==> src/rtl/hazard_stall_unit_pkg.sv <==
// Shared pipeline definitions for the hazard/stall unit.
//   state_t     : control FSM encoding (RUN, MEMWAIT)
//   REG_W       : register-index width
//   WDOG_W      : memory watchdog width
//   WDOG_LIMIT  : watchdog value at which a memory access is declared hung
//   SC_W        : stall-cycle counter width
package hazard_stall_unit_pkg;

  typedef enum logic {
    ST_RUN     = 1'b0,
    ST_MEMWAIT = 1'b1
  } state_t;

  localparam int REG_W  = 3;
  localparam int WDOG_W = 8;
  localparam int SC_W   = 16;

  localparam logic [WDOG_W-1:0] WDOG_LIMIT = 8'd255;

endpackage

==> src/rtl/hazard_stall_unit_sat_counter.sv <==
// Saturating up-counter with synchronous clear.
//   clk, rst : clock, asynchronous active-high reset
//   clr      : synchronous clear (wins over inc)
//   inc      : count up by one, holding at all-ones
//   count    : current value
module sat_counter #(
  parameter int W = 8
) (
  input  logic         clk,
  input  logic         rst,
  input  logic         clr,
  input  logic         inc,
  output logic [W-1:0] count
);

  localparam logic [W-1:0] ONE = {{(W-1){1'b0}}, 1'b1};
  localparam logic [W-1:0] MAX = {W{1'b1}};

  always_ff @(posedge clk or posedge rst) begin
    if (rst) begin
      count <= '0;
    end else if (clr) begin
      count <= '0;
    end else if (inc && (count != MAX)) begin
      count <= count + ONE;
    end
  end

endmodule

==> src/rtl/hazard_stall_unit.sv <==
// Pipeline hazard and stall controller.
// Detects load-use hazards, sequences branch flushes and freezes the
// pipeline while data memory is busy, with a watchdog that gives up on a
// hung memory access.
//   clk, rst                         : clock, asynchronous active-high reset
//   Rs_if_id, Rt_if_id (+ _valid)    : IF/ID source registers
//   Rd_id_ex, Rd_valid_id_ex,
//   WriteReg_id_ex, MemRead_id_ex    : ID/EX destination and load flags
//   branch_taken_ex                  : branch resolved taken in EX
//   mem_stall, mem_done              : data memory busy / access complete
//   stall_pc, stall_if_id            : hold PC and IF/ID (load-use)
//   bubble_id_ex                     : insert NOP into ID/EX (load-use)
//   flush_if_id, flush_id_ex         : squash younger instructions
//   stall_all                        : freeze entire pipeline (memory wait)
//   mem_timeout                      : sticky watchdog error
//   stall_cycles                     : saturating count of stalled cycles
//
// state   | meaning
// RUN     | normal flow; load-use and flush handling active
// MEMWAIT | data memory busy; pipeline frozen until done or watchdog expiry
module hazard_stall_unit
  import hazard_stall_unit_pkg::*;
(
  input  logic             clk,
  input  logic             rst,
  input  logic [REG_W-1:0] Rs_if_id,
  input  logic [REG_W-1:0] Rt_if_id,
  input  logic             Rs_valid_if_id,
  input  logic             Rt_valid_if_id,
  input  logic [REG_W-1:0] Rd_id_ex,
  input  logic             Rd_valid_id_ex,
  input  logic             WriteReg_id_ex,
  input  logic             MemRead_id_ex,
  input  logic             branch_taken_ex,
  input  logic             mem_stall,
  input  logic             mem_done,
  output logic             stall_pc,
  output logic             stall_if_id,
  output logic             bubble_id_ex,
  output logic             flush_if_id,
  output logic             flush_id_ex,
  output logic             stall_all,
  output logic             mem_timeout,
  output logic [SC_W-1:0]  stall_cycles
);

  state_t              state, state_nxt;
  logic                pending_flush, pending_nxt;
  logic                timeout_nxt;
  logic [WDOG_W-1:0]   wdog;
  logic                wdog_clr, wdog_inc;
  logic                lu, stall_all_i, flush_i, lu_act;

  assign lu = MemRead_id_ex & WriteReg_id_ex & Rd_valid_id_ex &
              ((Rs_valid_if_id & (Rs_if_id == Rd_id_ex)) |
               (Rt_valid_if_id & (Rt_if_id == Rd_id_ex)));

  always_ff @(posedge clk or posedge rst) begin
    if (rst) begin
      state         <= ST_RUN;
      pending_flush <= 1'b0;
      mem_timeout   <= 1'b0;
    end else begin
      state         <= state_nxt;
      pending_flush <= pending_nxt;
      mem_timeout   <= timeout_nxt;
    end
  end

  always_comb begin
    state_nxt   = state;
    pending_nxt = pending_flush;
    timeout_nxt = mem_timeout;
    stall_all_i = 1'b0;
    wdog_clr    = 1'b0;
    wdog_inc    = 1'b0;
    flush_i     = 1'b0;
    lu_act      = 1'b0;

    case (state)
      ST_RUN: begin
        // Once the watchdog has fired, memory busy requests are ignored.
        if (mem_stall && !mem_done && !mem_timeout) begin
          stall_all_i = 1'b1;
          wdog_clr    = 1'b1;
          state_nxt   = ST_MEMWAIT;
        end
      end
      ST_MEMWAIT: begin
        wdog_inc = 1'b1;
        if (mem_done) begin
          state_nxt = ST_RUN;
        end else begin
          stall_all_i = ~mem_timeout;
          // Counter reaches the limit on this edge: 255th wait cycle.
          if (wdog == (WDOG_LIMIT - 8'd1)) begin
            timeout_nxt = 1'b1;
            state_nxt   = ST_RUN;
          end
        end
      end
      default: state_nxt = ST_RUN;
    endcase

    // A branch resolved while frozen is remembered and replayed on the
    // first unfrozen cycle.
    flush_i = ~stall_all_i & (branch_taken_ex | pending_flush);
    lu_act  = ~stall_all_i & ~flush_i & lu;

    if (stall_all_i && branch_taken_ex) begin
      pending_nxt = 1'b1;
    end else if (flush_i) begin
      pending_nxt = 1'b0;
    end
  end

  assign stall_all    = stall_all_i & ~rst;
  assign flush_if_id  = flush_i & ~rst;
  assign flush_id_ex  = flush_i & ~rst;
  assign stall_pc     = lu_act & ~rst;
  assign stall_if_id  = lu_act & ~rst;
  assign bubble_id_ex = lu_act & ~rst;

  sat_counter #(.W(WDOG_W)) u_wdog (
    .clk   (clk),
    .rst   (rst),
    .clr   (wdog_clr),
    .inc   (wdog_inc),
    .count (wdog)
  );

  sat_counter #(.W(SC_W)) u_stall_cnt (
    .clk   (clk),
    .rst   (rst),
    .clr   (1'b0),
    .inc   (stall_pc | stall_all),
    .count (stall_cycles)
  );

endmodule

==> config.mk <==
export PLATFORM = ihp-sg13g2
export DESIGN_NAME = hazard_stall_unit
export DESIGN_NICKNAME = d
export VERILOG_FILES = /design/src/rtl/hazard_stall_unit_pkg.sv /design/src/rtl/hazard_stall_unit_sat_counter.sv /design/src/rtl/hazard_stall_unit.sv
export SDC_FILE = /design/constraint.sdc
export NUM_CORES = 1
export LEC_CHECK = 0
export ABC_AREA = 0
export BUFFER_PORTS_ARGS = -buffer_cell sg13g2_buf_2
export CAP_MARGIN = 10
export CORE_MARGIN = 20
export CORE_UTILIZATION = 45
export CTS_BUF_LIST = sg13g2_buf_16
export DETAILED_ROUTE_END_ITERATION = 6
export PLACE_DENSITY = 0.71
export SETUP_SLACK_MARGIN = 0.5
export SKIP_LAST_GASP = 1
export SYNTH_ARGS = -nofsm -noshare
export SYNTH_HDL_FRONTEND = slang
export SYNTH_SLANG_ARGS = --single-unit
==> constraint.sdc <==
create_clock -name clk -period 1.64 [get_ports clk]
set_input_delay 0.246 -clock clk [delete_from_list [all_inputs] [get_ports clk]]
set_output_delay 0.246 -clock clk [all_outputs]
set_load 0.03 [all_outputs]
After elaboration in Yosys (flattened, before gate mapping)

Cells that the tools add are included.

Register bits after elaboration: 27
Bits in latches: 0
Memory bits (writable): 0
Bits in read-only memories: 0
Input port bits: 19
Output and inout port bits: 23
Word-level logic and storage cells: 54
Memories: 0

Add/sub/neg operators: 2
$mul: 0
Div/mod/pow operators: 0
$lt $le $gt $ge: 0
Eq/ne operators: 5
Shift-type cells: 0
Mux-type cells: 12
Bitwise logic cells: 20
Reduce and logical (&&, ||, !) cells: 10

Operator list:

| operator                                      | count |
|---|---|
| adder 16 x 1 -> 16 bit, second input constant | 1 |
| two-way mux 8 bit                             | 2 |
| inequality test 16 bit, second input constant | 1 |
| AND 1 bit                                     | 11 |
| adder 8 x 1 -> 8 bit, second input constant   | 1 |
| == test 8 bit, second input constant          | 1 |
| two-way mux 1 bit                             | 8 |
| inequality test 8 bit, second input constant  | 1 |
| == test 3 bit                                 | 2 |
| NOT 1 bit                                     | 6 |
| logical AND 1 bit                             | 5 |
| case mux 1 bit (2 select lines)               | 2 |
| nonzero test 2 bit                            | 2 |
| bitwise OR 1 bit                              | 3 |
| AND reduction 3 bit                           | 1 |
| zero test 1 bit                               | 2 |

Longest topological paths before layout

Gate-level depths: netlist (run 1).

Depth after elaboration: 13
Mapped depth: 6
Mapped depth without buffers: 5

Cells and area by module

From an unflattened synthesis (run 1), not the netlist that was laid out.

Cell total of the unflattened synthesis: 179
Area, all modules: 2777.8 um^2

Modules (own cells, without submodules):

| module                     | times used | cells an instance | area each (um^2) | sequential area each (um^2) |
|---|---|---|---|---|
| sat_counter at u_stall_cnt | 1          | 97                | 1562.2           | 783.8 |
| sat_counter at u_wdog      | 1          | 43                | 722.1            | 391.9 |
| hazard_stall_unit          | 1          | 39                | 493.5            | 147.0 |

Worst setup path after synthesis (run 1)

Ideal clock, no wire load.

Path kind: input to output
From: in Rd_id_ex[0]
To: out stall_if_id
Data arrival time: 1.222 ns
Data required time: 1.394 ns
Slack: 0.172 ns
Stages: 5
Buffers on the path: 1
Path through: xnor2_1 -> nand4_1 -> a21o_1 -> nor3_1 -> buf_1

Cells in the longest elaborated chain, start to end: 6
Elaborated cells between the ends (all ways): 8
Classes of those cells: eq/ne (2); bitwise (6)

Ends and longest elaborated chain:

| element                          | line                                             | text |
|---|---|---|
| start, declared                  | hazard_stall_unit.sv:30                          | `input logic [REG_W-1:0] Rd_id_ex,` |
| == test 3 bit (on tied branches) | hazard_stall_unit.sv:55, hazard_stall_unit.sv:56 |  |
| AND 1 bit (on tied branches)     | hazard_stall_unit.sv:55, hazard_stall_unit.sv:56 |  |
| bitwise OR 1 bit *               | hazard_stall_unit.sv:55                          | `((Rs_valid_if_id & (Rs_if_id == Rd_id_ex)) \|` |
| AND 1 bit *                      | hazard_stall_unit.sv:54                          | `assign lu = MemRead_id_ex & WriteReg_id_ex & Rd_valid_id_ex &` |
| AND 1 bit *                      | hazard_stall_unit.sv:108                         | `lu_act = ~stall_all_i & ~flush_i & lu;` |
| AND 1 bit *                      | n/a                                              |  |
| end, declared                    | hazard_stall_unit.sv:38                          | `output logic stall_if_id,` |

Every way passes the cells marked *; elsewhere a longest branch is shown, timed or not.

Worst setup path after layout (run 1)

From: reg pending_flush
To: reg u_stall_cnt.count[10]

Cells in the longest elaborated chain, start to end: 8

Ends and longest elaborated chain:

| element                 | line                                | text |
|---|---|---|
| start, declared         | hazard_stall_unit.sv:48             | `logic pending_flush, pending_nxt;` |
| start signal, assigned  | hazard_stall_unit.sv:65             | `pending_flush <= pending_nxt;` |
| bitwise OR 1 bit        | hazard_stall_unit.sv:107            | `flush_i = ~stall_all_i & (branch_taken_ex \| pending_flush);` |
| AND 1 bit               | hazard_stall_unit.sv:107            |  |
| NOT 1 bit               | hazard_stall_unit.sv:108            |  |
| AND 1 bit (2 in series) | hazard_stall_unit.sv:108            |  |
| AND 1 bit               | hazard_stall_unit.sv:120            | `assign stall_pc = lu_act & ~rst;` |
| bitwise OR 1 bit        | hazard_stall_unit.sv:136            | `.inc (stall_pc \| stall_all),` |
| logical AND 1 bit       | hazard_stall_unit_sat_counter.sv:24 | `end else if (inc && (count != MAX)) begin` |
| end signal, assigned    | hazard_stall_unit_sat_counter.sv:25 | `count <= count + ONE;` |
| end, declared           | hazard_stall_unit_sat_counter.sv:13 | `output logic [W-1:0] count` |

Every way passes these cells.
A chain may end at the register's enable or synchronous reset.

==> flow_summary.ini, run 1 <==
[power_and_ir_drop]
p_switching_mw = 0.400
p_seq_share_pct = 53.6
intPower_mw = 1.60
power_density_nw_per_um2 = 553
sw_frac_of_total_pct = 20.0
ir_drop_mv = 4.28
p_comb_share_pct = 14.2
power_frac_clock_pct = 32.2
leakagePower_nw = 144

[critical_path]
critPathKind = flop to flop
worst-r2r-setup-slack_ns = 0.36
endpoint = u_stall_cnt.count[10]
r2r_cells = 8
r2r-start = pending_flush
cp.required_ns = 1.65
worstPathArrival_ns = 1.29
crit_path_start_kind = flop
crit_path_max_fanout = 4
critPathLaunch = pending_flush
endpoint_kind = flop
timing.rr.end = u_stall_cnt.count[10]

[floorplanning]
dieArea_sq_um = 13400
taps = 0
initial_core_util_pct = 47.5
num_rows = 19
die_y_um = 116
io_pins = 42
core_area_sq_um = 5410
die_x_um = 116

[grt]
grtUsageTotal_pct = 5.72
gr-total-overflow = 0
grt_pass1_vias = 1301
grt_pass1_wl_um = 8710
grt_max_degree = 9
antenna_found_initial = 0

[worst_hold_path]
hp-start = u_stall_cnt.count[6]
hp-class = flop to flop
hold_depth = 1

[timing]
drv_fanout = 0
period_needed_ns = 1.28
drv_slew = 0
clock_skew_ns = 0.00250
tightest_slew_ns = 0.229
hold_violations = 0
max_slew_margin_pct = 90.9
rsz0062_at_grt = yes
fmax_mhz = 783
finalSetupViolCount = 0
tns_ns = 0
fin_crit_sh_pct = 77.8

[synthesis]
synth_area_per_cell_sq_um = 18.2
yosys_warnings = 1
synth_nets = 160
synth_cell_types = 25
yosys_register_bits = 27
ys_seq_area_share_pct = 51.5
synthCells = 141
syn_area_sq_um = 2570

[drt]
routed_wl_um = 5550
post-route-drc-count = 0
wl_per_cell_um = 25.4
dr_total_vias = 1298
viasPerCell = 5.93
dr.pass1.iters = 4
drtIter0Drc = 58
ant_nets = 0

[placed_design]
hpwl_um = 4050
place_area_sq_um = 2990
portBuffers = 41
place_congestion = 0.582

[cts]
htree_levels = 2
cts_tree = done
clockBufferDepth = 2
root_buffer = buf_16
clk_pin_slew_ns = 0.02
clock-sinks = 27
cts_made_buffers = 5
clk_latency_ns = 0.14

[cells_and_area]
area_growth_pct = 40.6
final_core_util_pct = 66.7
fin_nets = 237
final_area_sq_um = 3610
drive_gt1_share_pct = 37.9
antenna_cells = 0
fillCellCount = 256

[run]
max_cap_violations = 0

[status]
outcome = finished, final reports clean
## sequential cells by signal, indices dropped and copies added (netlist names)
register and cells:
mem_timeout 1, pending_flush 1, state 1, u_stall_cnt.count 16, u_wdog.count 8
## critical path: stages (launching register included)
cell      delay (ns)
dfrbpq_1        0.17
nor2_2          0.09
nand4_1         0.12
buf_1           0.10
a221oi_1        0.15
buf_2           0.13
buf_2           0.09
nand4_1         0.16
xnor2_1         0.14
## cell usage in the layout (no fill, tap or decap), types with 3 or more instances in the layout
cell type / count
a21oi_1: 3
and2_1: 9
buf_1: 23
buf_16: 6
buf_2: 45
buf_8: 7
dfrbpq_1: 15
dfrbpq_2: 12
inv_1: 4
mux2_1: 3
nand2b_1: 3
nand3_1: 8
nand4_1: 18
nor2_1: 11
nor2_2: 3
nor2b_1: 3
xnor2_1: 20
xor2_1: 4
## layer usage
layer | track usage (%) | routed length, um | vias up | share of wire (%)
Metal1 | - | - | 675 | -
Metal4 | 0 | 66 | 0 | 1.2
Metal5 | 0 | 0 | - | 0
Metal3 | 8.08 | 2230 | 20 | 40
Metal2 | 15.8 | 3250 | 603 | 59
## cell type report
class	count	area, sq um	area share (%)
Sequential cell	27	1340	37.2
Multi-Input combinational cell	106	1230	34.0
Timing Repair Buffer	76	786	21.7
Clock buffer	5	227	6.28
Clock inverter	3	16.3	0.452
Inverter	2	12.7	0.352
## synthesized netlist by cell type
cell      number  area share (%)
buf_2          1            0.35
inv_1          2            0.42
xor2_1         4             2.3
or2_1          1            0.35
nand2_1        3            0.85
a221oi_1       1            0.56
and2_1         9             3.2
nand2b_2       1            0.56
mux2_1         3             2.1
a21o_1         2            0.99
and4_1         2             1.1
nand4_1       18             7.6
nor2b_1        3             1.1
a21oi_1        5             1.8
o21ai_1        1            0.35
xnor2_1       20              11
nand3_1        8             2.8
nand2b_1       3             1.1
buf_1          5             1.4
nor4_2         2             1.7
dfrbpq_1      27              51
nor2_2         1            0.42
nor2_1        13             3.7
and3_1         3             1.5
nor3_1         3             1.1
## through the flow
stage	worst slack (ns)	cells	power, mW	hold slack [ns]
6_report	0.363	219	2.00	0.283
5_1_grt	0.325	219	2.05	0.290
4_1_cts	0.384	208	1.99	0.282
3_5_place_dp	0.137	183	1.32	0.276
3_3_place_gp	0.199	183	1.30	0.277
2_1_floorplan	0.354	141	1.22	0.278
## worst min-delay path by stage
stage | end
global placement | u_stall_cnt.count[6]
CTS | u_stall_cnt.count[6]
floorplan | u_wdog.count[6]
finish | u_stall_cnt.count[6]
global route | u_stall_cnt.count[6]
detailed placement | u_stall_cnt.count[6]
## power groups by stage
stage          combinational (mW)  clock [mW]  sequential [mW]
2_1_floorplan               0.105           0             1.12
3_3_place_gp                0.223           0             1.08
3_5_place_dp                0.230           0             1.09
4_1_cts                     0.249       0.654             1.08
5_1_grt                     0.306       0.672             1.08
6_report                    0.283       0.645             1.07
## timing repair
action | 4_1_cts | 5_1_grt
setup buffers | 17 | 11
hold buffers | 0 | 0
endpoints found under the setup margin | 24 | 21
resized for setup | 13 | 9
pin swaps | 17 | 10
## cell families after synthesis
logic type | Yosys count | share of synthesized area, %
xor+xnor | 24 | 13.6
flops | 27 | 51.5
simple gates | 70 | 27.0
buf+inv | 8 | 2.19
mux | 3 | 2.12
compound gates | 9 | 3.67
No activity file was read; power rests on OpenSTA's default activity.
==> run 2: changes to the inputs <==
==> constraint.sdc (replaced) <==
create_clock -name clk -period 1.25 [get_ports clk]
set_input_delay 0.1875 -clock clk [delete_from_list [all_inputs] [get_ports clk]]
set_output_delay 0.1875 -clock clk [all_outputs]
set_load 0.03 [all_outputs]
==> run 2 against run 1 <==
  * Die area did not move
  * Critical path type is now input pin to flop
  * Count of clock-buffer cells in the layout did not move
  * First-iteration DRC count rose by 79%
  * Total power rose by 39%
  * Critical endpoint is now u_stall_cnt.count[5]
  * Setup slack got worse by 0.28 ns
==> flow_summary.ini, run 2 (synthesis results as in run 1) <==
[power_and_ir_drop]
ir_drop_mv = 5.73
power_density_nw_per_um2 = 697
leakagePower_nw = 130

[cells_and_area]
final_common_cell = buf_2
area_growth_pct = 55.4
final_core_util_pct = 73.8
fillCellCount = 218
layout_common_cells = buf_2, buf_1, dfrbpq_2
top_regs = u_stall_cnt.count x16, u_wdog.count x8
antenna_cells = 0
top_register = u_stall_cnt.count
drive_gt1_share_pct = 46.0
largest_register_ffs = 16
fin_nets = 268

[timing]
tightest_slew_ns = 0.229
period_needed_ns = 1.17
fin_crit_sh_pct = 93.5
hold_ws_ns = 0.288
drv_slew = 0
drv_fanout = 0
hold_violations = 0
max_slew_margin_pct = 90.9
fmax_mhz = 856
clock_skew_ns = 0.000778
rsz0062_at_grt = yes
tns_ns = 0
finalSetupViolCount = 0

[drt]
dr_total_vias = 1423
routed_wl_um = 6020
drtIter0Drc = 104
ant_nets = 0
wl_metal3_um = 2540
metal4_length_um = 136
viasPerCell = 5.69
wl_metal2_um = 3340
dr.pass1.iters = 4
post-route-drc-count = 0
wl_per_cell_um = 24.1

[worst_hold_path]
hold_depth = 1
min_to = u_stall_cnt.count[11]
hp-class = flop to flop
hp-start = u_stall_cnt.count[11]

[floorplanning]
dieArea_sq_um = 13400
num_rows = 19
initial_core_util_pct = 47.5
core_area_sq_um = 5410
taps = 0
io_pins = 42
die_x_um = 116
die_y_um = 116

[critical_path]
critPathKind = input pin to flop
crit_path_start_kind = input pin
cp.depth = 10
worstPathArrival_ns = 1.18
crit_chain = buf_2 -> xnor2_1 -> nand4_1 -> buf_1 -> buf_1 -> buf_1 -> nand3_1 -> buf_2 -> nand4_1 -> xnor2_1
critical-path-top-delay-family = buffers and inverters
r2r-start = pending_flush
crit_buf_inv = 5
endpoint_kind = flop
cp.required_ns = 1.27
timing.rr.end = u_stall_cnt.count[5]
r2r_cells = 7
path_common_cell = buf_1
worst-r2r-setup-slack_ns = 0.10
crit_path_top_delay_cell = nand4_1
crit_path_max_fanout = 8
max_stage_delay_ns = 0.16

[status]
outcome = finished, final reports clean

[grt]
grtUsageTotal_pct = 5.98
gr-total-overflow = 0
grt_max_degree = 9
antenna_found_initial = 0
grt_pass1_wl_um = 9050
grt_pass1_vias = 1439

[placed_design]
portBuffers = 41
place_congestion = 0.592
hpwl_um = 4100

[cts]
clockBufferDepth = 2
cts_made_buffers = 5
clk_pin_slew_ns = 0.02
clock-sinks = 27
cts_tree = done
root_buffer = buf_16
postCtsHoldBufs = 0
htree_levels = 2
clk_latency_ns = 0.13

[run]
max_cap_violations = 0
-- run 2: cell types whose count changed in the layout (fill, tap and decap cells not counted), sizes merged --
cell  previous run  this run
buf             81       112
-- run 2: repair_timing --
item	in CTS	in global routing
gates resized for setup	26	30
setup endpoints to repair	32	41
pin swaps	23	8
setup buffers	37	15
-- run 2: through the flow --
step	setup WS, ns	power [mW]	area, sq um	cells
3_3_place_gp	0.0386	1.73	3080	190
6_report	0.0812	2.78	3990	250
2_1_floorplan	0.0819	1.61	2650	141
3_5_place_dp	0.00167	1.74	3080	190
4_1_cts	0.0710	2.66	3730	235
5_1_grt	-0.0476	2.87	3990	250
-- run 2: worst max path at each step --
stage	start	end
finish	Rd_id_ex[0]	u_stall_cnt.count[5]
global route	pending_flush	u_stall_cnt.count[1]
CTS	pending_flush	stall_if_id
detailed placement	branch_taken_ex	u_stall_cnt.count[9]
global placement	branch_taken_ex	u_stall_cnt.count[9]
floorplan	Rd_id_ex[1]	stall_if_id
-- run 2: cell type report --
cell class | instances | area, sq um | area share (%)
flip-flops and latches | 27 | 1360 | 34.1
clock inverters | 3 | 16.3 | 0.409
inverters | 2 | 12.7 | 0.318
multi-input cells | 106 | 1270 | 31.8
clock buffers | 5 | 227 | 5.68
repair buffers | 107 | 1110 | 27.8
-- run 2: routing by layer --
| layer | up-vias | track usage, % | share of wire, % |
|---|---|---|---|
| Metal5 | - | 0 | 0 |
| Metal2 | 657 | 15.7 | 56 |
| Metal4 | 0 | 0 | 2.3 |
| Metal1 | 735 | - | - |
| Metal3 | 31 | 9.08 | 42 |
-- run 2: worst register-to-register path, delay by kind of cell, from the launching register on --
kind	cells	stage delay (ns)
DFF	1	0.17
xor gates and xnor gates	1	0.11
and+or+nand+nor	3	0.33
AOI/OAI and AO/OA	1	0.16
buffers and inverters	2	0.26
-- run 2: report_power, final --
part	switching [mW]	total, mW	internal (mW)
clock network	0.250	0.840	0.590
logic	0.269	0.549	0.279
registers	0.0450	1.39	1.35
total	0.564	2.78	2.22
==> run 3: changes to the inputs <==
--- a/config.mk
+++ b/config.mk
@@ -6,13 +6,12 @@
 export NUM_CORES = 1
 export LEC_CHECK = 0
 export ABC_AREA = 0
-export BUFFER_PORTS_ARGS = -buffer_cell sg13g2_buf_2
 export CAP_MARGIN = 10
 export CORE_MARGIN = 20
 export CORE_UTILIZATION = 45
 export CTS_BUF_LIST = sg13g2_buf_16
 export DETAILED_ROUTE_END_ITERATION = 6
-export PLACE_DENSITY = 0.71
+export DONT_BUFFER_PORTS = 1
 export SETUP_SLACK_MARGIN = 0.5
 export SKIP_LAST_GASP = 1
 export SYNTH_ARGS = -nofsm -noshare
==> run 3 against run 2 <==
  * First-iteration DRC count fell by 38%
  * Critical path depth is 4 lower
  * Die area unchanged
  * Sequential share of layout area increased by 5.4 points
  * Highest routed layer unchanged
  * Routed wire length fell by 17%
  * Critical endpoint unchanged
  * Cell count fell by 20%
  * Non-clock buffer count decreased by 50
  * Clock skew is 0.0010 ns higher
  * Combinational power shrank 33%
  * Count of clock-buffer cells in the layout did not move
==> flow_summary.ini, run 3 (synthesis results as in run 1) <==
[cells_and_area]
fin_nets = 218
final_common_cell = buf_1
finalNonFillerCells = 200
largest_register_ffs = 16
antenna_cells = 0
area_growth_pct = 34.1
top_regs = u_stall_cnt.count x16, u_wdog.count x8
final_core_util_pct = 63.7
final_area_sq_um = 3450
layout_common_cells = buf_1, dfrbpq_2, xnor2_1
drive_gt1_share_pct = 34.0
top_register = u_stall_cnt.count

[timing]
hold_violations = 0
rsz0062_at_grt = yes
clock_skew_ns = 0.00180
fin_crit_sh_pct = 96.3
fmax_mhz = 831
tightest_slew_ns = 0.214
drv_slew = 0
max_slew_margin_pct = 91.5
drv_fanout = 0
hold_ws_ns = 0.217
period_needed_ns = 1.20
finalSetupViolCount = 0

[worst_hold_path]
min_to = state
hp-class = input pin to flop
hp-start = mem_done
hold_depth = 3

[critical_path]
critPathKind = flop to flop
worst-r2r-setup-slack_ns = 0.05
r2r-start = pending_flush
critical-path-top-delay-family = simple AND/OR/NAND/NOR gates
worstPathArrival_ns = 1.21
crit_chain = nor2_2 -> nand4_1 -> a221oi_1 -> buf_2 -> nand4_1 -> xnor2_1
crit_path_start_kind = flop
timing.rr.end = u_stall_cnt.count[5]
r2r_cells = 6
crit_buf_inv = 1
cp.required_ns = 1.26
endpoint_kind = flop
max_stage_delay_ns = 0.24
crit_path_max_fanout = 8
path_common_cell = nand4_1
crit_path_top_delay_cell = a221oi_1

[power_and_ir_drop]
p_seq_share_pct = 53.4
sw_frac_of_total_pct = 19.3
power.total_mw = 2.58
p_comb_share_pct = 14.2
power_frac_clock_pct = 32.4
p_switching_mw = 0.499
intPower_mw = 2.08
leakagePower_nw = 150
ir_drop_mv = 5.31
power_density_nw_per_um2 = 749

[placed_design]
portBuffers = 0
dp_cells = 167
place_area_sq_um = 2840
hpwl_um = 3690
place_congestion = 0.610

[run]
max_cap_violations = 0

[cts]
postCtsHoldBufs = 0
cts_tree = done
clockBufferDepth = 2
clock-sinks = 27
htree_levels = 2
clk_pin_slew_ns = 0.02
root_buffer = buf_16
cts_made_buffers = 5
clk_latency_ns = 0.13

[drt]
ant_nets = 0
maxUsedRoutingLayer = Metal4
dr.pass1.iters = 4
drtIter0Drc = 65
viasPerCell = 5.79
wl_metal2_um = 2860
metal4_length_um = 37
routed_wl_um = 5030
post-route-drc-count = 0
dr_total_vias = 1158
wl_metal3_um = 2130
wl_per_cell_um = 25.1

[grt]
antenna_found_initial = 0
grt_max_degree = 9
grtUsageTotal_pct = 5.33
grt_pass1_vias = 1213
gr-total-overflow = 0
grt_pass1_wl_um = 8070

[floorplanning]
taps = 0
initial_core_util_pct = 47.5
dieArea_sq_um = 13400
num_rows = 19
die_y_um = 116
die_x_um = 116
io_pins = 42
core_area_sq_um = 5410

[status]
outcome = finished, final reports clean
==> run 3: how the worst max path moves through the flow <==
stage                               start               endpoint  slack (ns)  cells after the start
after floorplan               Rd_id_ex[1]            stall_if_id        0.08                      5
after global placement    branch_taken_ex  u_stall_cnt.count[11]        0.08                      6
after detailed placement  branch_taken_ex   u_stall_cnt.count[5]       0.005                      6
after CTS                   pending_flush   u_stall_cnt.count[5]        0.04                      6
after global routing        pending_flush   u_stall_cnt.count[5]       -0.08                      6
final                       pending_flush   u_stall_cnt.count[5]        0.05                      6
==> run 3: layer usage <==
layer	global-route usage [%]	up-vias
Metal5	0	-
Metal4	0	0
Metal3	8.19	10
Metal2	13.9	513
Metal1	-	635
==> run 3: area by class of cell <==
class | count | area [sq um]
multi-input cells | 106 | 1260
inverters | 2 | 12.7
clock buffers | 5 | 227
repair buffers | 57 | 564
fillers | 269 | 1970
flip-flops and latches | 27 | 1360
clock inverters | 3 | 16.3
==> run 3: repair_timing <==
| action | 4_1_cts | 5_1_grt |
|---|---|---|
| setup buffers | 19 | 6 |
| setup endpoints to repair | 40 | 39 |
| resized for setup | 26 | 9 |
| pin swaps | 19 | 12 |
==> run 3: worst reg2reg max path: cells and delay by family, from the launching register on <==
kind	cells	stage delay (ns)
buffers and inverters	1	0.18
DFF	1	0.18
xor gates and xnor gates	1	0.12
AOI/OAI and AO/OA	1	0.24
and+or+nand+nor	3	0.36
==> run 3: stage by stage <==
step	setup TNS [ns]	setup WS, ns
after floorplan	0	0.0819
after global placement	0	0.0788
after detailed placement	0	0.00491
after CTS	0	0.0389
after global routing	-0.536	-0.0791
final	0	0.0463
==> run 3: power groups by stage <==
stage / clock, mW / combinational, mW / sequential [mW]
3_3_place_gp: 0 / 0.293 / 1.39
2_1_floorplan: 0 / 0.143 / 1.47
4_1_cts: 0.849 / 0.362 / 1.38
6_report: 0.835 / 0.368 / 1.38
5_1_grt: 0.881 / 0.400 / 1.39
3_5_place_dp: 0 / 0.299 / 1.39
